===== config.mk =====
export PLATFORM = ihp-sg13g2
export DESIGN_NAME = video_sync_timing_gen
export DESIGN_NICKNAME = d
export VERILOG_FILES = /design/src/rtl/video_sync_timing_gen.sv
export SDC_FILE = /design/constraint.sdc
export NUM_CORES = 1
export LEC_CHECK = 0
export BUFFER_PORTS_ARGS = -buffer_cell sg13g2_buf_2
export CAP_MARGIN = 20
export CORE_MARGIN = 24
export CORE_UTILIZATION = 55
export CTS_CLUSTER_DIAMETER = 120
export DETAILED_ROUTE_END_ITERATION = 8
export HOLD_SLACK_MARGIN = 0.12
export PLACE_DENSITY = 0.86
export SETUP_SLACK_MARGIN = 0.15
export SYNTH_ARGS = -nofsm -noshare
export SYNTH_HDL_FRONTEND = slang
export SYNTH_SLANG_ARGS = --single-unit
export TNS_END_PERCENT = 1

===== constraint.sdc =====
create_clock -name clk_pixel_i -period 1.6 [get_ports clk_pixel_i]
set_input_delay 0.24 -clock clk_pixel_i [delete_from_list [all_inputs] [get_ports clk_pixel_i]]
set_output_delay 0.24 -clock clk_pixel_i [all_outputs]
set_load 0.01 [all_outputs]

===== src/rtl/video_sync_timing_gen.sv =====
// video_sync_timing_gen
//   Raster timing generator on the pixel clock. The horizontal and vertical
//   counters walk sync, back porch, active and front porch. Every output is a
//   registered decode of the counters and lags them by one cycle. When en_i is
//   dropped, the frame in progress always runs to completion.
// Ports
//   clk_pixel_i    pixel clock
//   rst_i          synchronous reset, active high
//   en_i           run request, level sensitive
//   hsync_o        horizontal sync, active high, HSYNC_WIDTH pixel clocks
//   vsync_o        vertical sync, active high, VSYNC_WIDTH whole lines
//   de_o           data enable: active pixel of an active line
//   line_start_o   pulse on the first hsync cycle of every line
//   frame_start_o  pulse on the first hsync cycle of line 0
//   busy_o         high while running or finishing the last frame
module video_sync_timing_gen #(
  parameter int unsigned H_ACTIVE    = 800,
  parameter int unsigned H_FP        = 40,
  parameter int unsigned HSYNC_WIDTH = 5,
  parameter int unsigned H_BP        = 88,
  parameter int unsigned V_ACTIVE    = 600,
  parameter int unsigned V_FP        = 1,
  parameter int unsigned VSYNC_WIDTH = 4,
  parameter int unsigned V_BP        = 23
) (
  input  logic clk_pixel_i,
  input  logic rst_i,
  input  logic en_i,
  output logic hsync_o,
  output logic vsync_o,
  output logic de_o,
  output logic line_start_o,
  output logic frame_start_o,
  output logic busy_o
);

  localparam int unsigned H_TOTAL  = HSYNC_WIDTH + H_BP + H_ACTIVE + H_FP;
  localparam int unsigned V_TOTAL  = VSYNC_WIDTH + V_BP + V_ACTIVE + V_FP;
  localparam int unsigned HW       = $clog2(H_TOTAL);
  localparam int unsigned VW       = $clog2(V_TOTAL);
  localparam int unsigned H_DE_BEG = HSYNC_WIDTH + H_BP;
  localparam int unsigned H_DE_END = H_DE_BEG + H_ACTIVE;
  localparam int unsigned V_DE_BEG = VSYNC_WIDTH + V_BP;
  localparam int unsigned V_DE_END = V_DE_BEG + V_ACTIVE;

  if (HSYNC_WIDTH < 1 || HSYNC_WIDTH > 15) begin : g_bad_hsync
    $error("HSYNC_WIDTH must be in 1..15");
  end
  if (VSYNC_WIDTH < 1 || VSYNC_WIDTH > 15) begin : g_bad_vsync
    $error("VSYNC_WIDTH must be in 1..15");
  end
  if (H_ACTIVE == 0 || V_ACTIVE == 0) begin : g_bad_active
    $error("H_ACTIVE and V_ACTIVE must be non-zero");
  end

  typedef enum logic [1:0] {ST_IDLE, ST_RUN, ST_STOP} state_e;

  state_e          state_q, state_d;
  logic [HW-1:0]   h_q, h_d;
  logic [VW-1:0]   v_q, v_d;
  logic            hsync_q, vsync_q, de_q, line_start_q, frame_start_q, busy_q;

  logic            h_last, v_last, running;
  logic            hs_w, vs_w, de_w;

  assign h_last  = (h_q == HW'(H_TOTAL - 1));
  assign v_last  = (v_q == VW'(V_TOTAL - 1));
  assign running = (state_q != ST_IDLE);

  // Decodes are compared at 32 bits so a boundary equal to the total still
  // works when the total is an exact power of two.
  assign hs_w = (32'(h_q) < HSYNC_WIDTH);
  assign vs_w = (32'(v_q) < VSYNC_WIDTH);
  assign de_w = (32'(h_q) >= H_DE_BEG) && (32'(h_q) < H_DE_END) &&
                (32'(v_q) >= V_DE_BEG) && (32'(v_q) < V_DE_END);

  always_comb begin
    state_d = state_q;
    case (state_q)
      ST_IDLE: if (en_i) state_d = ST_RUN;
      ST_RUN:  if (!en_i) state_d = ST_STOP;
      ST_STOP: begin
        if (en_i)                  state_d = ST_RUN;
        else if (h_last && v_last) state_d = ST_IDLE;
      end
      default: state_d = ST_IDLE;
    endcase
  end

  // Counters only advance outside IDLE; the STOP->IDLE exit coincides with
  // the natural wrap, so both counters land on 0 without a separate clear.
  always_comb begin
    h_d = '0;
    v_d = '0;
    if (running) begin
      if (h_last) begin
        h_d = '0;
        v_d = v_last ? '0 : v_q + 1'b1;
      end else begin
        h_d = h_q + 1'b1;
        v_d = v_q;
      end
    end
  end

  always_ff @(posedge clk_pixel_i) begin
    if (rst_i) begin
      state_q       <= ST_IDLE;
      h_q           <= '0;
      v_q           <= '0;
      hsync_q       <= 1'b0;
      vsync_q       <= 1'b0;
      de_q          <= 1'b0;
      line_start_q  <= 1'b0;
      frame_start_q <= 1'b0;
      busy_q        <= 1'b0;
    end else begin
      state_q       <= state_d;
      h_q           <= h_d;
      v_q           <= v_d;
      hsync_q       <= running && hs_w;
      vsync_q       <= running && vs_w;
      de_q          <= running && de_w;
      line_start_q  <= running && (h_q == '0);
      frame_start_q <= running && (h_q == '0) && (v_q == '0);
      busy_q        <= (state_d != ST_IDLE);
    end
  end

  assign hsync_o       = hsync_q;
  assign vsync_o       = vsync_q;
  assign de_o          = de_q;
  assign line_start_o  = line_start_q;
  assign frame_start_o = frame_start_q;
  assign busy_o        = busy_q;

endmodule


===== ihp-sg13g2_excerpts/config.mk =====
# Excerpt of ihp-sg13g2/config.mk
# The design's config.mk overrides what is set with ?=.
export DONT_USE_CELLS += \
sg13g2_lgcp_1 \
sg13g2_sighold \
sg13g2_slgcp_1 \
sg13g2_dfrbp_2
export MIN_ROUTING_LAYER    ?= Metal2
export MAX_ROUTING_LAYER    ?= Metal5

===== ihp-sg13g2_excerpts/tech.lef =====
# Excerpt of ihp-sg13g2/lef/sg13g2_tech.lef
LAYER Metal1
  TYPE ROUTING ;
  DIRECTION HORIZONTAL ;
  PITCH 0.42 ;
  WIDTH 0.16 ;
END Metal1
LAYER Metal2
  TYPE ROUTING ;
  DIRECTION VERTICAL ;
  PITCH 0.48 ;
  WIDTH 0.20 ;
END Metal2
LAYER Metal3
  TYPE ROUTING ;
  DIRECTION HORIZONTAL ;
  PITCH 0.42 ;
  WIDTH 0.20 ;
END Metal3
LAYER Metal4
  TYPE ROUTING ;
  DIRECTION VERTICAL ;
  PITCH 0.48 ;
  WIDTH 0.20 ;
END Metal4
LAYER Metal5
  TYPE ROUTING ;
  DIRECTION HORIZONTAL ;
  PITCH 0.42 ;
  WIDTH 0.20 ;
END Metal5
# Excerpt of ihp-sg13g2/lef/sg13g2_stdcell.lef
SITE CoreSite
  CLASS CORE ;
  SIZE 0.48 BY 3.78 ;
END CoreSite

===== ihp-sg13g2_excerpts/setRC.tcl =====
# Excerpt of ihp-sg13g2/setRC.tcl
# kohm/um and pF/um, for estimates until the routed wires are extracted.
set_layer_rc -layer Metal2 -resistance 2.53519E-03 -capacitance 1.69121E-04
set_layer_rc -layer Metal3 -resistance 1.54329E-03 -capacitance 1.82832E-04
set_layer_rc -layer Metal4 -resistance 6.31424E-04 -capacitance 1.66454E-04
set_layer_rc -layer Metal5 -resistance 6.84051E-04 -capacitance 8.57431E-05
set_wire_rc -signal -resistance 2.07259E-03 -capacitance 1.73072E-04
set_wire_rc -clock -resistance 2.48603E-03 -capacitance 1.44812E-04

===== ihp-sg13g2_excerpts/cells.lib =====
/* An excerpt, not the whole library; the values are those that the flow read. It holds, for a
   selection of cell families, the type with the most total area after synthesis (run 1). It also
   covers part of the worst setup path after layout (run 1). Some of that path's arcs have their
   delay table, in full. The other tables are samples, cut to their first index points. Other cells,
   attributes and tables are omitted. */
/* ihp-sg13g2/lib/sg13g2_stdcell_typ_1p20V_25C.lib */
library (sg13g2_stdcell_typ_1p20V_25C) {
  delay_model : table_lookup;
  capacitive_load_unit (1,pf);
  leakage_power_unit : "1pW";
  time_unit : "1ns";
  voltage_unit : "1V";
  nom_temperature : 25;
  nom_voltage : 1.2;
  operating_conditions (sg13g2_stdcell_typ_1p20V_25C) {
    process : 1;
    temperature : 25;
    voltage : 1.2;
  }
  lu_table_template (TIMING_DELAY_7x7ds1) {
    variable_1 : input_net_transition;
    variable_2 : total_output_net_capacitance;
  }
  power_lut_template (passive_POWER_7x1ds1) {
    variable_1 : input_transition_time;
  }
  cell (sg13g2_dfrbpq_1) {
    area : 48.9888;
    cell_leakage_power : 510.516;
    pin (Q) {
      direction : "output";
      function : "IQ";
      timing () {
        related_pin : "CLK";
        timing_sense : non_unate;
        timing_type : rising_edge;
        cell_rise (TIMING_DELAY_7x7ds1) {
          index_1 ("0.0186, 0.0966, 0.174, 0.3294, 0.6408, 1.263, 2.5074");
          index_2 ("0.001, 0.0234, 0.039, 0.0648, 0.108, 0.18, 0.3");
          values ( \
            "0.156312, 0.221556, 0.264872, 0.336742, 0.456284, 0.655461, 0.98727", \
            "0.193883, 0.259702, 0.303134, 0.374646, 0.494267, 0.693571, 1.02603", \
            "0.219552, 0.28525, 0.328671, 0.400172, 0.519756, 0.718981, 1.05283", \
            "0.258003, 0.323679, 0.367198, 0.438686, 0.558207, 0.75734, 1.0894", \
            "0.313349, 0.378983, 0.422406, 0.494019, 0.613563, 0.812697, 1.14462", \
            "0.389671, 0.455303, 0.498808, 0.570266, 0.689911, 0.889149, 1.22102", \
            "0.492522, 0.55849, 0.601935, 0.673454, 0.793027, 0.992345, 1.32417" \
          );
        }
      }
    }
    pin (CLK) {
      direction : "input";
      capacitance : 0.00276968;
      internal_power () {
        rise_power (passive_POWER_7x1ds1) {
          index_1 ("0.0186, 0.0966, 0.174");
          values ( \
            "0.0110468, 0.0106605, 0.0106869" \
          );
        }
      }
    }
    pin (D) {
      direction : "input";
      capacitance : 0.00141962;
    }
    pin (RESET_B) {
      direction : "input";
      capacitance : 0.00508666;
    }
    ff (IQ,IQN) {
      clear : "RESET_B'";
      clocked_on : "CLK";
      next_state : "D";
    }
  }
  cell (sg13g2_nand3_1) {
    area : 9.072;
    pin (Y) {
      direction : "output";
      function : "!(A*B*C)";
      timing () {
        related_pin : "A";
        timing_sense : negative_unate;
        timing_type : combinational;
        cell_fall (TIMING_DELAY_7x7ds1) {
          index_1 ("0.0186, 0.0966, 0.174, 0.3294, 0.6408, 1.263, 2.5074");
          index_2 ("0.001, 0.0234, 0.039, 0.0648, 0.108, 0.18, 0.3");
          values ( \
            "0.0439296, 0.180243, 0.273306, 0.426913, 0.684112, 1.11264, 1.82685", \
            "0.0694206, 0.217081, 0.310674, 0.464647, 0.722055, 1.15111, 1.86538", \
            "0.0856332, 0.252329, 0.347774, 0.502035, 0.759518, 1.18809, 1.90242", \
            "0.108146, 0.311207, 0.416124, 0.575859, 0.834069, 1.2623, 1.97746", \
            "0.140848, 0.401689, 0.527262, 0.708536, 0.98259, 1.41476, 2.12781", \
            "0.187646, 0.531913, 0.692326, 0.915855, 1.23504, 1.70455, 2.43509", \
            "0.254861, 0.712685, 0.926169, 1.21319, 1.61689, 2.17871, 2.99382" \
          );
        }
      }
    }
    pin (A) {
      direction : "input";
      capacitance : 0.00287977;
    }
    pin (B) {
      direction : "input";
      capacitance : 0.00300949;
    }
    pin (C) {
      direction : "input";
      capacitance : 0.00297917;
    }
  }
  cell (sg13g2_nor2_1) {
    area : 7.2576;
    cell_leakage_power : 82.9235;
    pin (Y) {
      direction : "output";
      function : "!(A+B)";
    }
    pin (A) {
      direction : "input";
      capacitance : 0.00304068;
    }
    pin (B) {
      direction : "input";
      capacitance : 0.00291906;
    }
  }
  cell (sg13g2_xor2_1) {
    area : 14.5152;
    cell_leakage_power : 184.817;
    pin (X) {
      direction : "output";
      function : "(A^B)";
    }
    pin (A) {
      direction : "input";
      capacitance : 0.00574527;
    }
    pin (B) {
      direction : "input";
      capacitance : 0.00513561;
    }
  }
}

== The excerpt's cells in the synthesized netlist (run 1) ==
Cells by type
  dfrbpq_1: count 28, total area 1371.7 um2
  nor2_1: count 28, total area 203.2 um2
  xor2_1: count 10, total area 145.2 um2
  nand3_1: count 9, total area 81.6 um2
  other types (24): count 68, total area 700.3 um2
  all cells: count 143, total area 2502.0 um2

== Slew, load and delay along the final worst setup path (run 1) ==
Extracted parasitics: loads include the wires, and delays are computed at the effective capacitance, not at the whole load.
Start of the path
  kind: flip-flop to flip-flop
  launch clock arrival: 0.2078 ns
Arc by arc
  dfrbpq_1: timing arc CLK to Q, edge in and out rise to rise, wire delay to the input 0.0000 ns, input transition 0.0694 ns, load capacitance 0.0320 pF, arc delay 0.2702 ns
  nand3_1: timing arc A to Y, edge in and out rise to fall, wire delay to the input 0.0001 ns, input transition 0.1352 ns, load capacitance 0.0117 pF, arc delay 0.1527 ns
  nor4_2: timing arc A to Y, edge in and out fall to rise, wire delay to the input 0.0001 ns, input transition 0.1306 ns, load capacitance 0.0157 pF, arc delay 0.2325 ns
  buf_1: timing arc A to X, edge in and out rise to rise, wire delay to the input 0.0002 ns, input transition 0.1870 ns, load capacitance 0.0210 pF, arc delay 0.1662 ns
  nand4_1: timing arc D to Y, edge in and out rise to fall, wire delay to the input 0.0001 ns, input transition 0.0946 ns, load capacitance 0.0058 pF, arc delay 0.1466 ns
  xor2_1: timing arc B to X, edge in and out fall to fall, wire delay to the input 0.0000 ns, input transition 0.1133 ns, load capacitance 0.0040 pF, arc delay 0.1251 ns
  nor2_1: timing arc B to Y, edge in and out fall to rise, wire delay to the input 0.0000 ns, input transition 0.0594 ns, load capacitance 0.0030 pF, arc delay 0.0598 ns
At the end point
  arrival: 1.3616 ns
  data required time: 1.6860 ns
  setup slack: 0.3244 ns

==> results of run 1 <==
[layer usage]
| layer | part of all wire [%] | up-vias |
|---|---|---|
| Metal4 | 5.8 | 0 |
| Metal3 | 38 | 46 |
| Metal1 | - | 567 |
| Metal5 | 0 | - |
| Metal2 | 56 | 446 |
[synth_stat cells, drive strengths merged]
cell / instances
xor2: 10
or4: 1
a221oi: 2
nor2: 28
nor3: 5
nor2b: 3
a21o: 1
a22oi: 1
mux2: 1
and2: 4
and4: 1
inv: 4
tiehi: 1
xnor2: 7
nand3b: 1
nand2b: 3
dfrbpq: 28
o21ai: 4
nand2: 12
nand4: 5
or2: 1
nand3: 9
or3: 3
nor4: 3
a21oi: 5
[cells by family (layout without fill, tap and decap cells)]
kind of cell,count (synthesis),in the layout
AND/OR/NAND/NOR,79,79
buffers and inverters,4,19
AO/OA/AOI/OAI,13,13
XOR/XNOR,17,17
multiplexers,1,1
other,1,28
flip-flops,28,28
[worst max-delay path, cell delays in order, from the launching register on]
cell and delay (ps):
dfrbpq_1 270, nand3_1 150, nor4_2 230, buf_1 170
nand4_1 150, xor2_1 130, nor2_1 60
[power by group]
part	internal, W	switching [W]	total [W]
Sequential	0.000949	0.00000483	0.000954
Combinational	0.0000121	0.0000244	0.0000366
Clock	0.0000629	0.000132	0.000195
Total	0.00102	0.000161	0.00119
[worst paths after layout]
kind,from,to,slack (ps)
max,h_q[2],v_q[3],320
min,en_i,state_q[1],160
max reg2reg,h_q[2],v_q[3],320
min reg2reg,h_q[0],h_q[0],350
[registers in the layout (all words and copies together) (netlist names)]
register	count
h_q	10
v_q	10
state_q	2
busy_o	1
de_o	1
frame_start_o	1
hsync_o	1
line_start_o	1
vsync_o	1
[through the flow]
step                instance area (µm²)  std cells
floorplan                          2700        170
global placement                   2790        180
detailed placement                 2790        180
CTS                                2830        185
global route                       2830        185
finish                             2830        185
[final cells by class]
type	instances	area (µm²)	area share [%]
Clock buffer	5	45.4	1.60
Tie cell	28	203	7.18
Inverter	4	21.8	0.769
Timing Repair Buffer	10	87.1	3.08
Sequential cell	28	1370	48.5
Multi-Input combinational cell	110	1100	38.9
==> summary.md, run 1 <==
| Metric | Value |
|---|---|
| Crit Path Class | reg -> reg |
| Slew Viols, Final | 0 |
| # setup viols final | 0 |
| Nets | 190 |
| Initial antenna violation count | 0 |
| Wl on Metal2 | slightly above 2000 µm |
| Min setup slack post-route | 324 ps |
| ANT nets after route | 0 |
| Fin Setup TNS | 0 ps |
| Unrepaired setup endpoints after global routing | false |
| Post-Synthesis Cell Area | between 2000 and 3000 µm² |
| Yosys reg bits | 28 |
| GR Metal4 Demand/Resource | 0.171% |
| Mux share of post-synthesis cell area | 0.725% |
| Initial DRC count | 138 |
| Yosys warning total | 1 |
| First-pass GRT wire length | 6360 µm |
| Cells after synthesis | approximately 140 |
| Area grow syn2layout | 13.1% |
| Core area | 4320 µm² |
| GR Overflow Total | 0 |
| Post-Place Setup Slack | 365 ps |
| DR vias | between 1000 and 1500 |
| Metal3 routed WL | around 1400 µm |
| I/O Buffers | 8 |
| Gr busiest metal | Metal2 |
| Most frequent cells in the layout | nor2_1 (28), dfrbpq_1 (28), tiehi (28) |
| Fmax | between 700 and 800 MHz |
| Hold depth | 2 |
| CTS Sinks | 28 |
| Pwr per Cell Area | 419 nW/µm² |
| Die Wd | around 120 µm |
| Max-fanout violation count | 0 |
| H-tree Lvls | 2 |
| Global routing usage on Metal2 | about 12% |
| Largest family of logic cells by synthesized area | simple AND/OR/NAND/NOR gates |
| Least-Margin Pin Slew | 405 ps |
| CP max FO | 7 |
| CTS clock-pin slew for the worst setup and hold paths | 70 ps |
| Slew headroom | 83.8% |
| Hold Fails Final Rpt | 0 |
| Period utilization | approximately 80% |
| Area fraction of the dominant cell type after synthesis | between 50% and 60% |
| Rows | 17 |
| Metal4 wire length | around 220 µm |
| Post-CTS setup buffers | 0 |
| Tmin final | 1280 ps |
| Vias per cell | 5.72 |
| Worst reg2reg path depth | 6 |
| CTS tree | done |
| Fillers | 218 |
| Ports | 9 |
| Top cells by area, synth | dfrbpq_1 (55%), nor2_1 (8.1%), xor2_1 (5.8%), xnor2_1 (4.1%), nand3_1 (3.3%) |
| Overall power | 0.00119 W |
| Post-Syn Area per Cell | 17.5 µm² |
| Max VDD drop | 0.00253 V |
| Drt first pass iters | 4 |
| Vias in the first global route | 1042 |
| Antenna cells | 0 |
| Post-synthesis sequential area ratio | 54.8% |
| Max clock buf depth | 2 |
| Clk root buf | buf_2 |
| Status | complete, no violations |
| Tot GR Track Use | a little over 4% |
| Die Footprint | 13300 µm² |
| Leak | around 100 nW |
| Share of cells above drive strength 1 | 9.19% |
| Clock Latency Late Sink | 210 ps |
| Post-synth cell types | 28 |
| GPL Wtd Cong | 0.465 |
| Worst hold path type | in -> reg |
| WP data arrival | roughly 1400 ps |
| Die Span Y | roughly 120 µm |
| WL final | 3720 µm |
| Routing usage on Metal3 | 5.66% |
| WL/cell | 20.1 µm |
| Starting Density | ~58% |
| TritonCTS Buffers | 5 |
| Largest net degree at the start of global routing | 9 |
| Post-synth top area cell | dfrbpq_1 |
| Worst clock skew | approximately 3.4 ps |
| Min Hold Slack | 160 ps |
| Worst Setup End Kind | flip-flop |
| Post-synthesis compound-gate area fraction | 5.36% |
| DRC | 0 |
| Crit start category | flip-flop |
| Post-synthesis simple-gate area fraction | between 20 and 30% |
| Area share of xor/xnor cells in the synthesized design | 9.86% |
| WP data required | between 1500 and 2000 ps |
| CTS Hold Bufs | 0 |
| TAP cells | 0 |
| Final Core Density | roughly two thirds |
| Detailed Place HPWL | ~3000 µm |
| Post-cts resize count | 0 |
| Max cap viols | 0 |
Note: power is estimated with default switching activity, not from simulation.
==> run 2, diff against run 1 <==
==> constraint.sdc (replaced) <==
create_clock -name clk_pixel_i -period 1.3 [get_ports clk_pixel_i]
set_input_delay 0.195 -clock clk_pixel_i [delete_from_list [all_inputs] [get_ports clk_pixel_i]]
set_output_delay 0.195 -clock clk_pixel_i [all_outputs]
set_load 0.01 [all_outputs]
==> run 2 against run 1 <==
Combinational power grew 32%. Sequential power grew 23%. Clock-buffer cell count grew 3. Highest routed layer is now Metal5. Via count grew 6.8%. First-iteration DRC count shrank 23%. Utilization grew 3.4 points. Final cell count grew 7.6%. Routed wire length grew 2.9%. Clock skew grew 5.3 ps.
==> summary.md, run 2 (synthesis results as in run 1) <==
| Metric | Value |
|---|---|
| Vias per cell | 5.68 (-0.71%) |
| Slew headroom | 85.8% (+2.0 points) |
| Hold Fails Final Rpt | 0 (unchanged) |
| CTS clock-pin slew for the worst setup and hold paths | 80 ps (about the same) |
| Max-fanout violation count | 0 (unchanged) |
| WP data required | 1400 ps (-290 ps) |
| DRC | 0 (unchanged) |
| Period utilization | 88.0% (+8.2 points) |
| Metal3 routed WL | 1500 µm (+5.1%) |
| Placed instance area | 2800 µm² (+0.46%) |
| Die Wd | 115 µm (unchanged) |
| TAP cells | 0 (unchanged) |
| Leak | 96.7 nW (-6.7%) |
| Drt first pass iters | 4 (unchanged) |
| Starting Density | 57.9% (unchanged) |
| I/O Buffers | 8 (unchanged) |
| Ports | 9 (unchanged) |
| # setup viols final | 0 (unchanged) |
| Clk root buf | buf_2 |
| Worst Setup End Kind | flip-flop |
| DR vias | 1131 (+6.8%) |
| TritonCTS Buffers | 5 (unchanged) |
| Tot GR Track Use | 4.10% (-0.052 points) |
| First-pass GRT wire length | 6120 µm (-3.7%) |
| Worst clock skew | 8.73 ps (+5.34 ps) |
| Max VDD drop | 0.00357 V (+41%) |
| Worst hold path type | in -> reg |
| CTS Sinks | 28 (unchanged) |
| Final Core Density | 69.0% (+3.4 points) |
| GPL Wtd Cong | 0.467 (+0.32%) |
| Die Span Y | 115 µm (unchanged) |
| Antenna cells | 0 (unchanged) |
| Fin Setup TNS | 0 ps (unchanged) |
| Most frequent cells in the layout | nor2_1 (28), tiehi (28), dfrbpq_1 (21) |
| Crit Path Class | reg -> reg |
| Unrepaired setup endpoints after global routing | true |
| Nets | 201 (+5.8%) |
| GR Overflow Total | 0 (unchanged) |
| Max clock buf depth | 2 (unchanged) |
| Pwr per Cell Area | 504 nW/µm² (+20%) |
| Design area | 2980 µm² (+5.3%) |
| Detailed Place HPWL | 2740 µm (-8.6%) |
| Status | complete, no violations |
| Core area | 4320 µm² (unchanged) |
| Tmin final | 1140 ps (-132 ps) |
| Max cap viols | 0 (unchanged) |
| Area grow syn2layout | 19.1% |
| Share of cells above drive strength 1 | 13.6% (+4.4 points) |
| WP data arrival | 1240 ps (-120 ps) |
| Overall power | 0.00150 W (+27%) |
| Placed insts | 181 (+0.56%) |
| Wl on Metal2 | 2090 µm (+0.43%) |
| ANT nets after route | 0 (unchanged) |
| Fmax | 875 MHz (+12%) |
| Setup slack, reg-to-reg | 160 ps (-170 ps) |
| Largest regs | h_q (10), v_q (10), state_q (2) |
| Largest net degree at the start of global routing | 9 (unchanged) |
| Clock Latency Late Sink | 220 ps (about the same) |
| CTS tree | done |
| WL final | 3830 µm (+2.9%) |
| Die Footprint | 13300 µm² (unchanged) |
| Rows | 17 (unchanged) |
| Crit start category | flip-flop |
| Initial DRC count | 106 (-23%) |
| Vias in the first global route | 1047 (+0.48%) |
| Least-Margin Pin Slew | 356 ps (-48.9 ps) |
| Final cell count without fillers | 199 (+7.6%) |
| WL/cell | 19.2 µm (-4.3%) |
| Initial antenna violation count | 0 (unchanged) |
| H-tree Lvls | 2 (unchanged) |
| Metal4 wire length | 222 µm (+2.8%) |
| CP max FO | 6 (-1) |
| Slew Viols, Final | 0 (unchanged) |
==> run 2: changes by cell type in the layout (fill, tap and decap cells not counted), sizes merged <==
cell	before	now
buf	15	27
dlygate4sd3	0	2
==> run 2: worst max-delay path, cell delays in order (launching register included) <==
cell and delay [ps]:
dfrbpq_2 220, or3_1 180, nor4_2 160, buf_2 150
nand4_1 130, xor2_1 130, nor2_1 50
==> run 2: per-stage QoR <==
| step | hold slack (ps) | worst slack, ps |
|---|---|---|
| 2_1_floorplan | 251 | 131 |
| 3_3_place_gp | 278 | 178 |
| 3_5_place_dp | 286 | 140 |
| 4_1_cts | 166 | 157 |
| 5_1_grt | 170 | 76.6 |
| 6_report | 177 | 157 |
==> run 2: worst paths after layout <==
kind,startpoint,endpoint,cells after the start
max,h_q[4],v_q[3],6
min,rst_i,state_q[0],4
max reg2reg,h_q[4],v_q[3],6
min reg2reg,h_q[0],h_q[0],1
==> run 2: final cells by class <==
type	instances	area, µm²
clock buffers	8	67.1
inverters	4	21.8
fillers	202	1340
repair buffers	21	187
flip-flops and latches	28	1380
multi-input cells	110	1120
tie cells	28	203
==> run 2: routing by layer <==
layer	global-route usage, %	up-vias	share of wire (%)
Metal1	-	593	-
Metal2	11.3	494	55
Metal3	5.63	42	39
Metal4	0.137	2	5.8
Metal5	0	-	0.55
==> run 2: what timing repair did <==
action | in CTS | in global routing
setup buffers | 4 | 4
endpoints found under the hold margin | 2 | 0
setup endpoints to repair | 9 | 17
pin swaps | 3 | 3
hold buffers | 2 | 0
gates resized for setup | 3 | 4
==> run 2: power by group <==
group / internal, W / switching [W] / total, W
Sequential: 0.00117 / 0.00000573 / 0.00117
Combinational: 0.0000182 / 0.0000301 / 0.0000484
Clock: 0.000103 / 0.000176 / 0.000279
Total: 0.00129 / 0.000212 / 0.00150
==> run 3, diff against run 2 <==
--- a/config.mk
+++ b/config.mk
@@ -11,6 +11,7 @@
 export CORE_UTILIZATION = 55
 export CTS_CLUSTER_DIAMETER = 120
 export DETAILED_ROUTE_END_ITERATION = 8
+export GPL_TIMING_DRIVEN = 0
 export HOLD_SLACK_MARGIN = 0.12
 export PLACE_DENSITY = 0.86
 export SETUP_SLACK_MARGIN = 0.15
==> run 3 against run 2 <==
Final cell count increased by 7.0%. Clock skew decreased by 5.5 ps. Sequential share of layout area decreased by 1.7 points. Sequential power about the same. Routed wire length increased by 10%. Utilization increased by 2.9 points. Fmax decreased by 6.3%. Total power decreased by 0.23%. Die area unchanged. Final area increased by 4.2%. Non-clock buffer count increased by 14. Largest cell class unchanged.
==> summary.md, run 3 (synthesis results as in run 1) <==
| Metric | Value |
|---|---|
| CTS clock-pin slew for the worst setup and hold paths | 70 ps (about the same) |
| Worst hold path type | in -> reg |
| Most frequent cells in the layout | tiehi (28), nor2_1 (26), buf_1 (23) |
| Comb pwr share | 3.7% (+0.5 points) |
| First-pass GRT wire length | 6280 µm (+2.6%) |
| Sw Ratio | 13.6% (-0.46 points) |
| Rows | 17 (unchanged) |
| Drt first pass iters | 4 (unchanged) |
| Routing usage on Metal3 | 5.69% (+0.052 points) |
| CP max FO | 3 (-3) |
| CP delay by family, top | simple AND/OR/NAND/NOR gates |
| Crit Path Class | reg -> reg |
| ANT nets after route | 0 (unchanged) |
| CTS tree | done |
| Vias per cell | 5.59 (-1.7%) |
| Slew Viols, Final | 0 (unchanged) |
| CP max stage delay | 210 ps (about the same) |
| Status | complete, no violations |
| Internal power | 0.00129 W (+0.31%) |
| TAP cells | 0 (unchanged) |
| Max clock buf depth | 2 (unchanged) |
| Clk root buf | buf_2 |
| Nets | 215 (+7.0%) |
| Multi-input gate area | 1130 µm² (+0.98%) |
| TritonCTS Buffers | 5 (unchanged) |
| Hold Fails Final Rpt | 0 (unchanged) |
| WP buf/inv | 1 (unchanged) |
| H-tree Lvls | 2 (unchanged) |
| Largest net degree at the start of global routing | 9 (unchanged) |
| Initial DRC count | 133 (+25%) |
| Fillers | 199 (-1.5%) |
| Worst clock skew | 3.25 ps (-5.48 ps) |
| Overall power | 0.00150 W (-0.23%) |
| WP data arrival | 1300 ps (+60 ps) |
| CTS Sinks | 28 (unchanged) |
| Ports | 9 (unchanged) |
| Starting Density | 57.9% (unchanged) |
| Die Span Y | 115 µm (unchanged) |
| DR vias | 1190 (+5.2%) |
| Antenna cells | 0 (unchanged) |
| Slew headroom | 85.8% (about the same) |
| Crit start category | flip-flop |
| Tmin final | 1220 ps (+77.2 ps) |
| Core area | 4320 µm² (unchanged) |
| GR Metal4 Demand/Resource | 0% (-0.14 points) |
| Leak | 90.2 nW (-6.7%) |
| Clock share of power | 18.0% (-0.6 points) |
| Post-Place Setup Slack | -45.9 ps (-186 ps) |
| Unrepaired setup endpoints after global routing | true |
| Commonest non-fill, non-tap cell in the layout | tiehi |
| Detailed Place HPWL | 2850 µm (+3.8%) |
| Largest regs | h_q (10), v_q (10), state_q (2) |
| Max-fanout violation count | 0 (unchanged) |
| GR Overflow Total | 0 (unchanged) |
| Register Area | 1390 µm² (+0.39%) |
| Gr busiest metal | Metal2 |
| Tot GR Track Use | 4.10% (unchanged) |
| Die Footprint | 13300 µm² (unchanged) |
| Max VDD drop | 0.00330 V (-7.6%) |
| Global routing usage on Metal2 | 11.4% (+0.068 points) |
| Max cap viols | 0 (unchanged) |
| Worst Setup End Kind | flip-flop |
| Area grow syn2layout | 24.1% |
| Clock Latency Late Sink | 200 ps (-20 ps) |
| Critical-path cell list | nand3_1 > nor4_2 > buf_2 > nand4_1 > or3_1 > a21oi_1 |
| Die Wd | 115 µm (unchanged) |
| GPL Wtd Cong | 0.466 (-0.24%) |
| Pwr per Cell Area | 482 nW/µm² (-4.3%) |
| Fmax | 819 MHz (-6.3%) |
| # setup viols final | 0 (unchanged) |
| I/O Buffers | 8 (unchanged) |
| Initial antenna violation count | 0 (unchanged) |
| Period utilization | 93.9% (+5.9 points) |
| WL/cell | 19.8 µm (+3.0%) |
| WL final | 4220 µm (+10%) |
| Vias in the first global route | 1074 (+2.6%) |
| Reg power frac | 78.4% (+0.2 points) |
| Share of cells above drive strength 1 | 16.9% (+3.3 points) |
| WP data required | 1380 ps (-20 ps) |
| Min setup slack post-route | 79.4 ps (-77.2 ps) |
| DRC | 0 (unchanged) |
| Least-Margin Pin Slew | 357 ps (+0.988 ps) |
| Slowest cell on the critical path | dfrbpq_2 |
| Switch Pwr | 0.000204 W (-3.5%) |
[run 3: cell count changes in the layout (fill, tap and decap cells not counted), moves of 2 or more]
cell,change
buf_2,+4
nor2_2,+2
buf_1,+10
nor2_1,-2
dfrbpq_1,-3
dfrbpq_2,+3
[run 3: worst min-delay path, cell delays in order]
cell     delay, ps
buf_2           70
inv_1           50
nand2_1         40
a21oi_1         30
[run 3: worst paths after layout]
kind         startpoint         end  slack [ps]  depth (start not counted)
min               rst_i  state_q[0]         210                          4
max              h_q[5]      v_q[9]          80                          6
min reg2reg      v_q[7]      v_q[7]         360                          2
max reg2reg      h_q[5]      v_q[9]          80                          6
[run 3: power by group through the flow]
| stage | Combinational (W) | Sequential [W] | Clock [W] |
|---|---|---|---|
| after global placement | 0.0000410 | 0.00120 | 0 |
| after global routing | 0.0000618 | 0.00117 | 0.000312 |
| after CTS | 0.0000448 | 0.00117 | 0.000282 |
| after detailed placement | 0.0000428 | 0.00120 | 0 |
| after floorplan | 0.0000253 | 0.00120 | 0 |
| final | 0.0000549 | 0.00117 | 0.000269 |
[run 3: area by class of cell]
cell class / count / share of cell area (%)
clock buffer: 8 / 2.16
inverter: 4 / 0.701
multi-input combinational: 110 / 36.3
sequential: 28 / 44.8
tie: 28 / 6.55
timing repair buffer: 35 / 9.53
[run 3: per-stage QoR]
step | TNS, ps | utilization (%) | hold slack, ps | instance area, µm² | std cells
after floorplan | 0 | - | 251 | 2700 | 170
after global placement | -31.5 | 64.3 | 279 | 2780 | 178
after detailed placement | -45.9 | 64.5 | 285 | 2780 | 179
after CTS | 0 | 69.0 | 120 | 2980 | 200
final | 0 | 71.9 | 207 | 3100 | 213
after global routing | 0 | 71.9 | 194 | 3100 | 213
[run 3: layer usage]
layer | vias up | part of all wire (%) | wire length [µm]
Metal5 | - | 0 | 0
Metal4 | 0 | 8.6 | 365
Metal3 | 55 | 38 | 1610
Metal2 | 512 | 53 | 2240
Metal1 | 623 | - | -
[run 3: timing repair]
item	CTS	global route
setup endpoints to repair	8	18
pin swaps	4	10
endpoints found under the hold margin	1	2
gates resized for setup	8	6
setup buffers	12	12
hold buffers	1	1
